<file path="src/rtl/bw_io_ddr_lane_rdq.sv">
// DDR read-capture queue: per-lane FIFOs popped in lock-step by a BL4/BL8 burst FSM.
// Optional feature macro: DDR_LANE_ERRCNT_EN adds a saturating drop/timeout counter err_cnt.
module bw_io_ddr_lane_rdq #(
  parameter int unsigned NLANES  = 4,
  parameter int unsigned DQ_W    = 4,
  parameter int unsigned DEPTH   = 4,
  parameter int unsigned TMO_CYC = 64
) (
  input  logic                     rclk,
  input  logic                     rst,
  input  logic [NLANES-1:0]        lane_en,
  input  logic [NLANES-1:0]        lane_vld,
  input  logic [NLANES*DQ_W-1:0]   lane_data_pos,
  input  logic [NLANES*DQ_W-1:0]   lane_data_neg,
  input  logic                     burst_length_four,
  input  logic                     rd_start,
  output logic                     out_vld,
  output logic [NLANES*DQ_W-1:0]   out_data_pos,
  output logic [NLANES*DQ_W-1:0]   out_data_neg,
  output logic                     burst_done,
  output logic                     rd_timeout,
  output logic [NLANES-1:0]        lane_ovf,
`ifdef DDR_LANE_ERRCNT_EN
  output logic [7:0]               err_cnt,
`endif
  output logic                     busy
);

  localparam int unsigned AW = $clog2(DEPTH);
  localparam int unsigned PW = AW + 1;
  localparam int unsigned TW = $clog2(TMO_CYC + 1);
  localparam int unsigned DW = NLANES * DQ_W;

  typedef enum logic [1:0] {IDLE, BURST, FLUSH} state_e;

  state_e                    state_q, state_d;
  logic [2:0]                beats_q, beats_d;
  logic [TW-1:0]             tmo_q, tmo_d;
  logic [NLANES-1:0][PW-1:0] wr_ptr_q, rd_ptr_q;
  logic [2*DQ_W-1:0]         mem_q [NLANES][DEPTH];
  logic                      out_vld_q, burst_done_q, rd_timeout_q, busy_q;
  logic [DW-1:0]             out_pos_q, out_neg_q, head_pos_c, head_neg_c;
  logic [NLANES-1:0]         lane_ovf_q;
  logic [NLANES-1:0]         full_c, empty_c, push_c, drop_c;
  logic                      pop_c, flush_c, tmo_fire_c, done_c;

  // FIFO status, lock-step pop, push/drop qualification and aligned head data
  always_comb begin
    full_c     = '0;
    empty_c    = '0;
    push_c     = '0;
    drop_c     = '0;
    head_pos_c = '0;
    head_neg_c = '0;
    for (int unsigned i = 0; i < NLANES; i++) begin
      empty_c[i] = (wr_ptr_q[i] == rd_ptr_q[i]);
      full_c[i]  = (wr_ptr_q[i][PW-1] != rd_ptr_q[i][PW-1]) &&
                   (wr_ptr_q[i][AW-1:0] == rd_ptr_q[i][AW-1:0]);
    end
    pop_c = (state_q == BURST) && ((empty_c & lane_en) == '0);
    for (int unsigned i = 0; i < NLANES; i++) begin
      push_c[i] = lane_vld[i] && lane_en[i] && (!full_c[i] || pop_c) && (state_q != FLUSH);
      drop_c[i] = lane_vld[i] && lane_en[i] && full_c[i] && !pop_c && (state_q != FLUSH);
      if (lane_en[i]) begin
        head_pos_c[i*DQ_W +: DQ_W] = mem_q[i][rd_ptr_q[i][AW-1:0]][2*DQ_W-1:DQ_W];
        head_neg_c[i*DQ_W +: DQ_W] = mem_q[i][rd_ptr_q[i][AW-1:0]][DQ_W-1:0];
      end
    end
  end

  // Burst FSM next-state and strobes
  always_comb begin
    state_d    = state_q;
    beats_d    = beats_q;
    tmo_d      = tmo_q;
    tmo_fire_c = 1'b0;
    flush_c    = 1'b0;
    done_c     = 1'b0;
    case (state_q)
      IDLE: begin
        if (rd_start && (|lane_en)) begin
          state_d = BURST;
          beats_d = burst_length_four ? 3'd2 : 3'd4;
          tmo_d   = '0;
        end
      end
      BURST: begin
        if (pop_c) begin
          beats_d = beats_q - 3'd1;
          tmo_d   = '0;
          if (beats_q == 3'd1) begin
            state_d = IDLE;
            done_c  = 1'b1;
          end
        end else if (tmo_q >= TW'(TMO_CYC - 1)) begin
          state_d    = FLUSH;
          tmo_fire_c = 1'b1;
        end else begin
          tmo_d = (&tmo_q) ? tmo_q : tmo_q + TW'(1);
        end
      end
      FLUSH: begin
        flush_c = 1'b1;
        state_d = IDLE;
      end
      default: state_d = IDLE;
    endcase
  end

  always_ff @(posedge rclk) begin
    if (rst) begin
      state_q      <= IDLE;
      beats_q      <= '0;
      tmo_q        <= '0;
      wr_ptr_q     <= '0;
      rd_ptr_q     <= '0;
      out_vld_q    <= 1'b0;
      out_pos_q    <= '0;
      out_neg_q    <= '0;
      burst_done_q <= 1'b0;
      rd_timeout_q <= 1'b0;
      lane_ovf_q   <= '0;
      busy_q       <= 1'b0;
    end else begin
      state_q      <= state_d;
      beats_q      <= beats_d;
      tmo_q        <= tmo_d;
      out_vld_q    <= pop_c;
      burst_done_q <= done_c;
      rd_timeout_q <= tmo_fire_c;
      lane_ovf_q   <= lane_ovf_q | drop_c;
      busy_q       <= (state_d != IDLE);
      if (pop_c) begin
        out_pos_q <= head_pos_c;
        out_neg_q <= head_neg_c;
      end
      for (int unsigned i = 0; i < NLANES; i++) begin
        if (flush_c) begin
          wr_ptr_q[i] <= '0;
          rd_ptr_q[i] <= '0;
        end else begin
          if (push_c[i])            wr_ptr_q[i] <= wr_ptr_q[i] + PW'(1);
          if (pop_c && lane_en[i])  rd_ptr_q[i] <= rd_ptr_q[i] + PW'(1);
        end
      end
    end
  end

  // Storage needs no reset; pointers define validity
  always_ff @(posedge rclk) begin
    for (int unsigned i = 0; i < NLANES; i++) begin
      if (push_c[i]) begin
        mem_q[i][wr_ptr_q[i][AW-1:0]] <= {lane_data_pos[i*DQ_W +: DQ_W],
                                          lane_data_neg[i*DQ_W +: DQ_W]};
      end
    end
  end

`ifdef DDR_LANE_ERRCNT_EN
  logic [7:0] err_cnt_q;

  always_ff @(posedge rclk) begin
    if (rst) begin
      err_cnt_q <= '0;
    end else if (((|drop_c) || tmo_fire_c) && (err_cnt_q != 8'hFF)) begin
      err_cnt_q <= err_cnt_q + 8'd1;
    end
  end

  assign err_cnt = err_cnt_q;
`endif

  assign out_vld      = out_vld_q;
  assign out_data_pos = out_pos_q;
  assign out_data_neg = out_neg_q;
  assign burst_done   = burst_done_q;
  assign rd_timeout   = rd_timeout_q;
  assign lane_ovf     = lane_ovf_q;
  assign busy         = busy_q;

endmodule
</file>
<file path="config.mk">
export PLATFORM = asap7
export DESIGN_NAME = bw_io_ddr_lane_rdq
export DESIGN_NICKNAME = d
export VERILOG_FILES = /design/src/rtl/bw_io_ddr_lane_rdq.sv
export SDC_FILE = /design/constraint.sdc
export NUM_CORES = 1
export LEC_CHECK = 0
export BUFFER_PORTS_ARGS = -buffer_cell BUFx3_ASAP7_75t_R
export CORE_MARGIN = 1
export CORE_UTILIZATION = 60
export CORNER = BC
export DETAILED_ROUTE_END_ITERATION = 7
export PLACE_DENSITY = 0.81
export SETUP_SLACK_MARGIN = 30.0
export SLEW_MARGIN = 20
export SYNTH_ARGS = -nofsm -noshare
export SYNTH_HDL_FRONTEND = slang
export SYNTH_SLANG_ARGS = --single-unit
</file>
<file path="constraint.sdc">
# times in ps, capacitances in fF
create_clock -name rclk -period 365 [get_ports rclk]
set_clock_uncertainty 5 [all_clocks]
set_input_delay 18.25 -clock rclk [delete_from_list [all_inputs] [get_ports rclk]]
set_output_delay 18.25 -clock rclk [all_outputs]
set_load 2 [all_outputs]
</file>
==> results of run 1 <==
[flip-flops by register name (all words and copies together), names as in the netlist]
signal,count
lane_ovf,4
out_vld,1
out_data_pos,16
mem_q,128
out_data_neg,16
beats_q,3
burst_done,1
rd_timeout,1
wr_ptr_q,12
tmo_q,7
rd_ptr_q,12
busy,1
state_q,2
[metal layers]
layer | vias to the layer above | global-route usage [%]
M6 | 0 | 0
M4 | 75 | 2.17
M7 | - | 0
M1 | 4104 | -
M5 | 0 | 1.95
M3 | 442 | 20.8
M2 | 5295 | 23.8
[area by class of cell]
| type | instances | area [sq um] |
|---|---|---|
| timing repair buffer | 273 | 21.3 |
| sequential | 204 | 59.5 |
| tap | 114 | 3.32 |
| fill | 1221 | 71.6 |
| inverter | 137 | 5.99 |
| clock buffer | 42 | 5.90 |
| multi-input combinational | 699 | 70.9 |
[final timing paths]
kind | from | end | depth (start not counted)
hold reg to reg | tmo_q[6] | tmo_q[6] | 2
hold / removal | lane_en[1] | rd_ptr_q[3] | 5
setup reg to reg | rd_ptr_q[6] | wr_ptr_q[2] | 6
setup / recovery | rd_ptr_q[6] | wr_ptr_q[2] | 6
[cell families (layout without fill, tap and decap cells)]
group | count (synthesis) | count (layout) | synth area share (%)
flip-flops | 204 | 204 | 40.9
buffers and inverters | 220 | 452 | 10.4
AO/OA/AOI/OAI | 319 | 319 | 23.4
AND/OR/NAND/NOR | 343 | 343 | 21.2
XOR/XNOR | 37 | 37 | 4.16
[tightest hold or removal path: cells and delay by family]
kind / cells / cell delay (ps)
buf+inv: 3 / 45
simple gates: 1 / 12
compound gates: 1 / 14
[synthesized netlist by cell type]
cell type    n  area, sq um
OAI22x1      1        0.146
AND5x2       1        0.292
XNOR2x1      8         1.40
AOI221x1     1        0.204
AND3x2       1        0.102
OAI21x1      7        0.816
OR5x1        7        0.816
XNOR2x2     10         1.60
BUFx12f      3        0.787
INVx1      137         5.99
AO22x1       2        0.262
AO21x1      30         2.62
AOI21x1      5        0.583
OR3x1        9        0.787
OR2x2        6        0.525
XOR2x2      19         3.05
NAND2x1    216         18.9
AND3x1      22         1.92
BUFx3       15         1.31
AND2x2      21         1.84
NOR2x1      39         3.41
NOR3x1       1        0.160
AND4x1       3        0.306
BUFx6f      24         3.50
OA21x2     172         17.6
OA211x2    101         11.8
DFFHQNx1   204         59.5
BUFx2       29         2.11
AND4x2       4        0.467
BUFx4f      12         1.40
OR4x1       13         1.33
[what timing repair did]
item | in CTS | in global routing
hold buffers | 181 | 1
endpoints found under the hold margin | 179 | 1
setup buffers | 0 | 0
[through the flow]
stage,area [sq um],utilization (%)
after floorplan,145,-
after global placement,148,61.9
after detailed placement,148,61.9
after CTS,167,69.9
after global routing,167,70.0
final,167,70.0
[layout by cell type, fill, tap and decap left out, types with 6 or more instances in the layout]
cell type	netlist	final
BUFx2	29	190
AO21x1	30	30
BUFx3	15	90
OAI21x1	7	7
OR2x2	6	6
DFFHQNx1	204	204
OA211x2	101	101
INVx1	137	137
XNOR2x1	8	8
OR4x1	13	13
AND3x1	22	22
AND2x2	21	21
BUFx4f	12	8
NAND2x1	216	216
BUFx8	0	22
OA21x2	172	172
XNOR2x2	10	10
NOR2x1	39	39
OR5x1	7	7
XOR2x2	19	19
OR3x1	9	9
[power breakdown]
| group | internal [uW] | total (uW) | switching [uW] |
|---|---|---|---|
| Sequential | 1050 | 1160 | 107 |
| Clock | 390 | 685 | 295 |
| Combinational | 324 | 513 | 189 |
==> impl_metrics.ini, run 1 <==
[synthesis]
synth_cell_type_count = 31
synth_sequential_area_ratio_pct = 40.9
ys_seq_elements = 204
synthCells = 1123
synth.avg_cell_area_sq_um = 0.130
syn_nets = 1167
yosys_warnings = 1
syn_area_sq_um = 145

[clocking]
root_buffer = BUFx4
cts_tree = built
cts.path.max_buffers = 3
clock_sinks = 204
h-tree-depth = 1
cts_resized = 0
cts_buffers = 24
clk_latency_ps = 71
clkTransAtPathRegs_ps = 13

[sta]
tns_ps = 0
min_period_ps = 292
layout_setup_ws_ps = 73.3
rsz0062_at_grt = no
hold_violations = 0
fmax_mhz = 3430
final-setup-viol-count = 0
period_share_pct = 79.9
slew_headroom_pct = 61.8
holdWs_ps = 3.07
worst_slew_pin_slew_ps = 122
final_max_slew_viol_count = 0

[final_layout]
final_layout_size_suffix_gt1_share_pct = 48.0
area_delta_synth_final_pct = 14.7
diodes = 0
fin_cells = 1469
finalNetCount = 1383

[power_and_ir_drop]
total_power_uw = 2360
peakVddDrop_mv = 5.04
p_leak_uw = 0.110
powerDensity_mw_per_mm2 = 14100

[critical_path]
path_cells = XNOR2x1 -> AND4x2 -> OR5x1 -> AO21x1 -> XOR2x2 -> AND2x2
worstPathArrival_ps = 347
r2r_setup_slack_ps = 73
end_kind = flip-flop
crit_path_top_delay_cell = DFFHQNx1
cp_num_buf_inv = 0
crit_path_max_incr_delay_ps = 66
critPathTopFamily = simple AND/OR/NAND/NOR gates
worstSetupPathType = flip-flop to flip-flop
worstPathRequired_ps = 420
cp_max_fo = 18
startpoint_type = flip-flop

[route]
wirelength_m2_microns = 999
ant_nets = 0
wire_per_inst_microns = 1.72
drcViolationCount = 0
vias = 9916
avgViaCountPerCell = 6.75
highest-signal-layer = M5
m4_wirelength_microns = 227
routed_wl_microns = 2520
drtIter0Drc = 243
dr.pass1.iters = 4
dr_wl_m3_microns = 1230

[floorplan]
fp.dieW_microns = 17.6
core_sq_um = 239
die_h_microns = 17.6
ios = 84
initial_core_util_pct = 61.0
die_area_sq_um = 309
rows = 57

[global_route]
grt-ovfl-total = 0
grt_max_degree = 45
grt_pass1_wl_microns = 4210
grt_pass1_vias = 9267
grt_usage_pct = 10.0

[worst_hold_path]
hold_path.class = input port to flip-flop

[place]
io_buffers = 83
post-place-ws_ps = 71.4
hpwl_microns = 1560
placed_cells = 1245
gp_congestion = 0.547

[outcome]
status = finished clean

[job]
max_cap_viol_count = 0
Note: power is estimated with default switching activity, not from simulation.
==> run 2: changes to the inputs <==
==> constraint.sdc (replaced) <==
# times in ps, capacitances in fF
create_clock -name rclk -period 300 [get_ports rclk]
set_clock_uncertainty 5 [all_clocks]
set_input_delay 15 -clock rclk [delete_from_list [all_inputs] [get_ports rclk]]
set_output_delay 15 -clock rclk [all_outputs]
set_load 2 [all_outputs]
==> run 2 against run 1 <==
  * Combinational power increased by 23%
  * First-iteration DRC count decreased by 30%
  * Core utilization increased by 0.94 points
  * Highest routed layer unchanged
  * Critical path depth increased by 2
==> impl_metrics.ini, run 2 (synthesis gave the netlist of run 1 again) <==
[place]
gp_congestion = 0.552
hpwl_microns = 1560
io_buffers = 83
placed_cells = 1260

[critical_path]
worstPathArrival_ps = 316
cp_max_fo = 12
r2r_setup_slack_ps = 40
startpoint_type = flip-flop
worstSetupPathType = flip-flop to flip-flop
worstRegToRegCells = 8
cpMostUsedCell = NAND2x1
path_cells = INVx1 -> NAND2x1 -> OR5x1 -> AO21x2 -> BUFx3 -> NAND2x1 -> OA21x2 -> BUFx2
worstPathRequired_ps = 357
reg2reg_from = state_q[0]
end_kind = flip-flop
timing.rr.end = mem_q[3][2]
crit_path_top_delay_cell = DFFHQNx1
crit_path_max_incr_delay_ps = 50

[global_route]
grt-ovfl-total = 0
grt_pass1_wl_microns = 4250
grt_usage_pct = 10.1
grt_pass1_vias = 9475
grt_max_degree = 45

[sta]
rsz0062_at_grt = no
final-setup-viol-count = 0
hold_violations = 0
slew_headroom_pct = 65.4
period_share_pct = 86.6
fmax_mhz = 3850
worst_slew_pin_slew_ps = 111
holdWs_ps = 2.43
min_period_ps = 260
tns_ps = 0
final_max_slew_viol_count = 0

[clocking]
clk_latency_ps = 71
cts_tree = built
cts.path.max_buffers = 3
clock_sinks = 204
h-tree-depth = 1
cts_buffers = 24
clkTransAtPathRegs_ps = 12
root_buffer = BUFx4

[power_and_ir_drop]
powerDensity_mw_per_mm2 = 17100
p_leak_uw = 0.113
peakVddDrop_mv = 6.01

[final_layout]
finalNetCount = 1407
final_cell_mix = NAND2x1, DFFHQNx1, BUFx2
largest_reg_flops = 128
area_delta_synth_final_pct = 16.3
fin_cells = 1494
layout_commonest_cell = NAND2x1
fillers = 1242
final_layout_size_suffix_gt1_share_pct = 49.5
diodes = 0

[route]
drtIter0Drc = 170
routed_wl_microns = 2590
ant_nets = 0
avgViaCountPerCell = 6.78
wire_per_inst_microns = 1.73
highest-signal-layer = M5
vias = 10100
m4_wirelength_microns = 236
drcViolationCount = 0
dr_wl_m3_microns = 1270
dr.pass1.iters = 5
wirelength_m2_microns = 1020

[floorplan]
fp.dieW_microns = 17.6
rows = 57
die_area_sq_um = 309
core_sq_um = 239
initial_core_util_pct = 61.0
ios = 84
die_h_microns = 17.6

[worst_hold_path]
min_from = lane_en[0]
hold_path.class = input port to flip-flop
hold_end = out_data_neg[2]
hold_path_depth = 4

[job]
max_cap_viol_count = 0

[outcome]
status = finished clean
==> run 2: cell count changes in the layout (fill, tap and decap cells not counted), sizes merged <==
cell  change
BUF      +25
==> run 2: critical path: cells and delay by family, from the launching register on <==
family                 cells  cell delay (ps)
AND/OR/NAND/NOR            3               84
flip-flops                 1               50
buffers and inverters      3               58
AO/OA/AOI/OAI              2               48
==> run 2: timing repair <==
| action | 4_1_cts | 5_1_grt |
|---|---|---|
| hold buffers | 190 | 1 |
| resized for setup | 0 | 8 |
| setup buffers | 0 | 0 |
| endpoints found under the hold margin | 181 | 2 |
| endpoints found under the setup margin | 0 | 16 |
==> run 2: where the power goes <==
| group | internal (uW) | switching, uW | leakage, uW |
|---|---|---|---|
| clock | 485 | 363 | 0.00495 |
| sequential | 1280 | 129 | 0.0304 |
| combinational | 398 | 234 | 0.0776 |
==> run 2: how the worst max path moves through the flow <==
stage | depth (start not counted) | startpoint | to | slack (ps)
after floorplan | 9 | state_q[0] | mem_q[1][23] | 68
after detailed placement | 6 | wr_ptr_q[6] | mem_q[3][11] | 45
after global routing | 8 | state_q[0] | mem_q[3][2] | 34
after CTS | 7 | wr_ptr_q[6] | mem_q[0][14] | 34
after global placement | 7 | wr_ptr_q[6] | mem_q[3][1] | 47
final | 8 | state_q[0] | mem_q[3][2] | 40
==> run 2: layer usage <==
layer  vias to the layer above  GRT usage [%]
M1                        4153              -
M2                        5422           23.6
M3                         471           21.3
M4                          82           2.10
M5                           0           2.19
M6                           0              0
M7                           -              0
==> run 2: area by class of cell <==
| type | instances | area [sq um] | share of cell area (%) |
|---|---|---|---|
| Clock buffer | 43 | 6.01 | 3.55 |
| Multi-Input combinational cell | 699 | 71.0 | 42.0 |
| Inverter | 137 | 5.99 | 3.54 |
| Timing Repair Buffer | 297 | 23.3 | 13.8 |
| Tap cell | 114 | 3.32 | 1.97 |
| Sequential cell | 204 | 59.5 | 35.2 |
==> run 2: through the flow <==
stage               area (sq um)  setup slack [ps]  total power (uW)  utilization, %
floorplan                    145              68.3              1940               -
detailed placement           149              45.0              1990            62.5
global route                 169              33.6              2970            70.9
finish                       169              40.1              2890            70.9
global placement             149              47.3              1980            62.5
CTS                          169              34.1              2890            70.8
==> run 3: changes to the inputs <==
--- a/config.mk
+++ b/config.mk
@@ -7,10 +7,11 @@
 export LEC_CHECK = 0
 export BUFFER_PORTS_ARGS = -buffer_cell BUFx3_ASAP7_75t_R
 export CORE_MARGIN = 1
-export CORE_UTILIZATION = 60
+export CORE_UTILIZATION = 55
 export CORNER = BC
 export DETAILED_ROUTE_END_ITERATION = 7
-export PLACE_DENSITY = 0.81
+export PLACE_DENSITY = 0.79
+export REMOVE_ABC_BUFFERS = 1
 export SETUP_SLACK_MARGIN = 30.0
 export SLEW_MARGIN = 20
 export SYNTH_ARGS = -nofsm -noshare
==> constraint.sdc (replaced) <==
# times in ps, capacitances in fF
create_clock -name rclk -period 210 [get_ports rclk]
set_clock_uncertainty 5 [all_clocks]
set_input_delay 10.5 -clock rclk [delete_from_list [all_inputs] [get_ports rclk]]
set_output_delay 10.5 -clock rclk [all_outputs]
set_load 2 [all_outputs]
==> run 3 against run 2 <==
  * The run now ends with setup timing unresolved
  * Sequential share of layout area shrank 3.6 points
  * Global-route usage up 0.17 points
  * Power grew 48%
  * Combinational power increased by 60%
  * Core utilization rose by 2.3 points
  * Critical path depth is the same
  * Register-to-register slack got worse by 58 ps
  * Clock power rose by 43%
  * Clock-buffer cell count decreased by 2
  * First-iteration DRC count is 16% higher
==> impl_metrics.ini, run 3 (synthesis gave the netlist of run 1 again) <==
[final_layout]
final_layout_size_suffix_gt1_share_pct = 60.4
diodes = 0
multi_input_area_sq_um = 76.8
final_cell_mix = BUFx2, DFFHQNx1, OA21x2
area_delta_synth_final_pct = 29.8
seqCellArea_sq_um = 59.5
layout_commonest_cell = BUFx2
fillers = 1248
largest_reg_flops = 128
finalNetCount = 1522
final_area_sq_um = 189

[clocking]
clk_latency_ps = 71
root_buffer = BUFx4
clkTransAtPathRegs_ps = 12
h-tree-depth = 1
cts_buffers = 24
clock_sinks = 204
cts.path.max_buffers = 3
cts_tree = built

[critical_path]
crit_path_max_incr_delay_ps = 44
startpoint = rd_ptr_q[11]
worstPathRequired_ps = 270
cp_num_buf_inv = 3
cp_max_fo = 8
critPathTopFamily = simple AND/OR/NAND/NOR gates
worstSetupPathType = flip-flop to flip-flop
path_cells = BUFx3 -> XOR2x2 -> OR4x1 -> AND5x2 -> BUFx6f -> BUFx12f -> OA211x2 -> OA21x2
worstPathArrival_ps = 288
startpoint_type = flip-flop
crit_path_top_delay_cell = DFFHQNx1
reg2reg_from = rd_ptr_q[11]
end_kind = flip-flop

[power_and_ir_drop]
peakVddDrop_mv = 12.4
p_leak_uw = 0.142
p_seq_share_pct = 48.3
p_sw_share_pct = 26.0
total_power_uw = 4290
clkPwrFrac_pct = 28.3
p_int_uw = 3170
power_frac_comb_pct = 23.5
powerDensity_mw_per_mm2 = 22700
p_switching_uw = 1110

[floorplan]
rows = 59
core_sq_um = 258
initial_core_util_pct = 56.4
die_h_microns = 18.3
fp.dieW_microns = 18.3
ios = 84
die_area_sq_um = 334

[sta]
period_share_pct = 108
hold_violations = 0
rsz0062_at_grt = yes
min_period_ps = 228
layout_setup_ws_ps = -17.6
final_max_slew_viol_count = 0
slew_headroom_pct = 74.9
final-setup-viol-count = 192
fmax_mhz = 4390
worst_slew_pin_slew_ps = 80.2

[global_route]
grt_pass1_vias = 10100
grt_usage_pct = 10.3
grt_max_degree = 35
grt-ovfl-total = 0
grt_pass1_wl_microns = 4710

[worst_hold_path]
hold_path.class = input port to flip-flop
min_from = lane_en[1]

[route]
drcViolationCount = 0
ant_nets = 0
avgViaCountPerCell = 6.67
vias = 10700
drtIter0Drc = 197
wire_per_inst_microns = 1.81
routed_wl_microns = 2910
dr.pass1.iters = 4

[outcome]
status = finished with violations
failed_checks = setup timing

[place]
gp_congestion = 0.547
io_buffers = 83
hpwl_microns = 1710
dpl_cell_area_sq_um = 157

[job]
max_cap_viol_count = 0
-- run 3: tightest hold or removal path: cells and delay by family --
kind,cells,cell delay (ps)
AOI/OAI and AO/OA,2,28
buffers and inverters,2,25
and+or+nand+nor,2,23
-- run 3: what timing repair did --
item	in CTS	in global routing
setup buffers	21	8
gates resized for setup	85	83
pin swaps	68	45
endpoints found under the hold margin	186	0
endpoints found under the setup margin	204	204
hold buffers	187	0
cloned	16	2
-- run 3: metrics by stage --
step	instances	utilization, %	setup WS, ps	TNS [ps]	hold WS, ps
floorplan	1040	-	-166	-23046	0.234
global placement	1336	60.7	-21.9	-1747	21.0
detailed placement	1336	60.7	-24.0	-2101	20.9
CTS	1601	71.0	-14.4	-1331	0.352
global route	1611	73.2	-21.5	-2535	1.33
finish	1611	73.2	-17.6	-1825	1.93
-- run 3: layout make-up --
cell class | count | area share [%]
clock buffer | 41 | 3.15
sequential | 204 | 31.5
inverter | 137 | 3.17
multi-input combinational | 700 | 40.7
tap | 118 | 1.82
timing repair buffer | 411 | 19.6
-- run 3: path summary, 6_finish.rpt --
check                                       end  slack (ps)  cells after the start
worst max-delay path            out_data_neg[1]         -18                      8
worst min-delay path                lane_ovf[1]           2                      6
worst max register to register  out_data_neg[1]         -18                      8
worst min register to register      lane_ovf[3]          32                      1
-- run 3: metal layers --
metal  routed length, microns  up-vias  share of wire [%]  track usage [%]
M1                          -     4388                  -                -
M2                       1060     5714                 36             23.7
M3                       1510      552                 52             22.3
M4                        267       87                9.2             1.64
M5                         77        0                2.6             2.18
M6                          0        0                  0                0
M7                          0        -                  0                0
-- run 3: power groups by stage --
stage          Combinational, uW  Sequential, uW  Clock, uW
3_3_place_gp                 811            2060          0
2_1_floorplan                672            2050          0
3_5_place_dp                 823            2060          0
6_report                    1010            2070       1210
5_1_grt                     1050            2080       1270
4_1_cts                      951            2030       1220
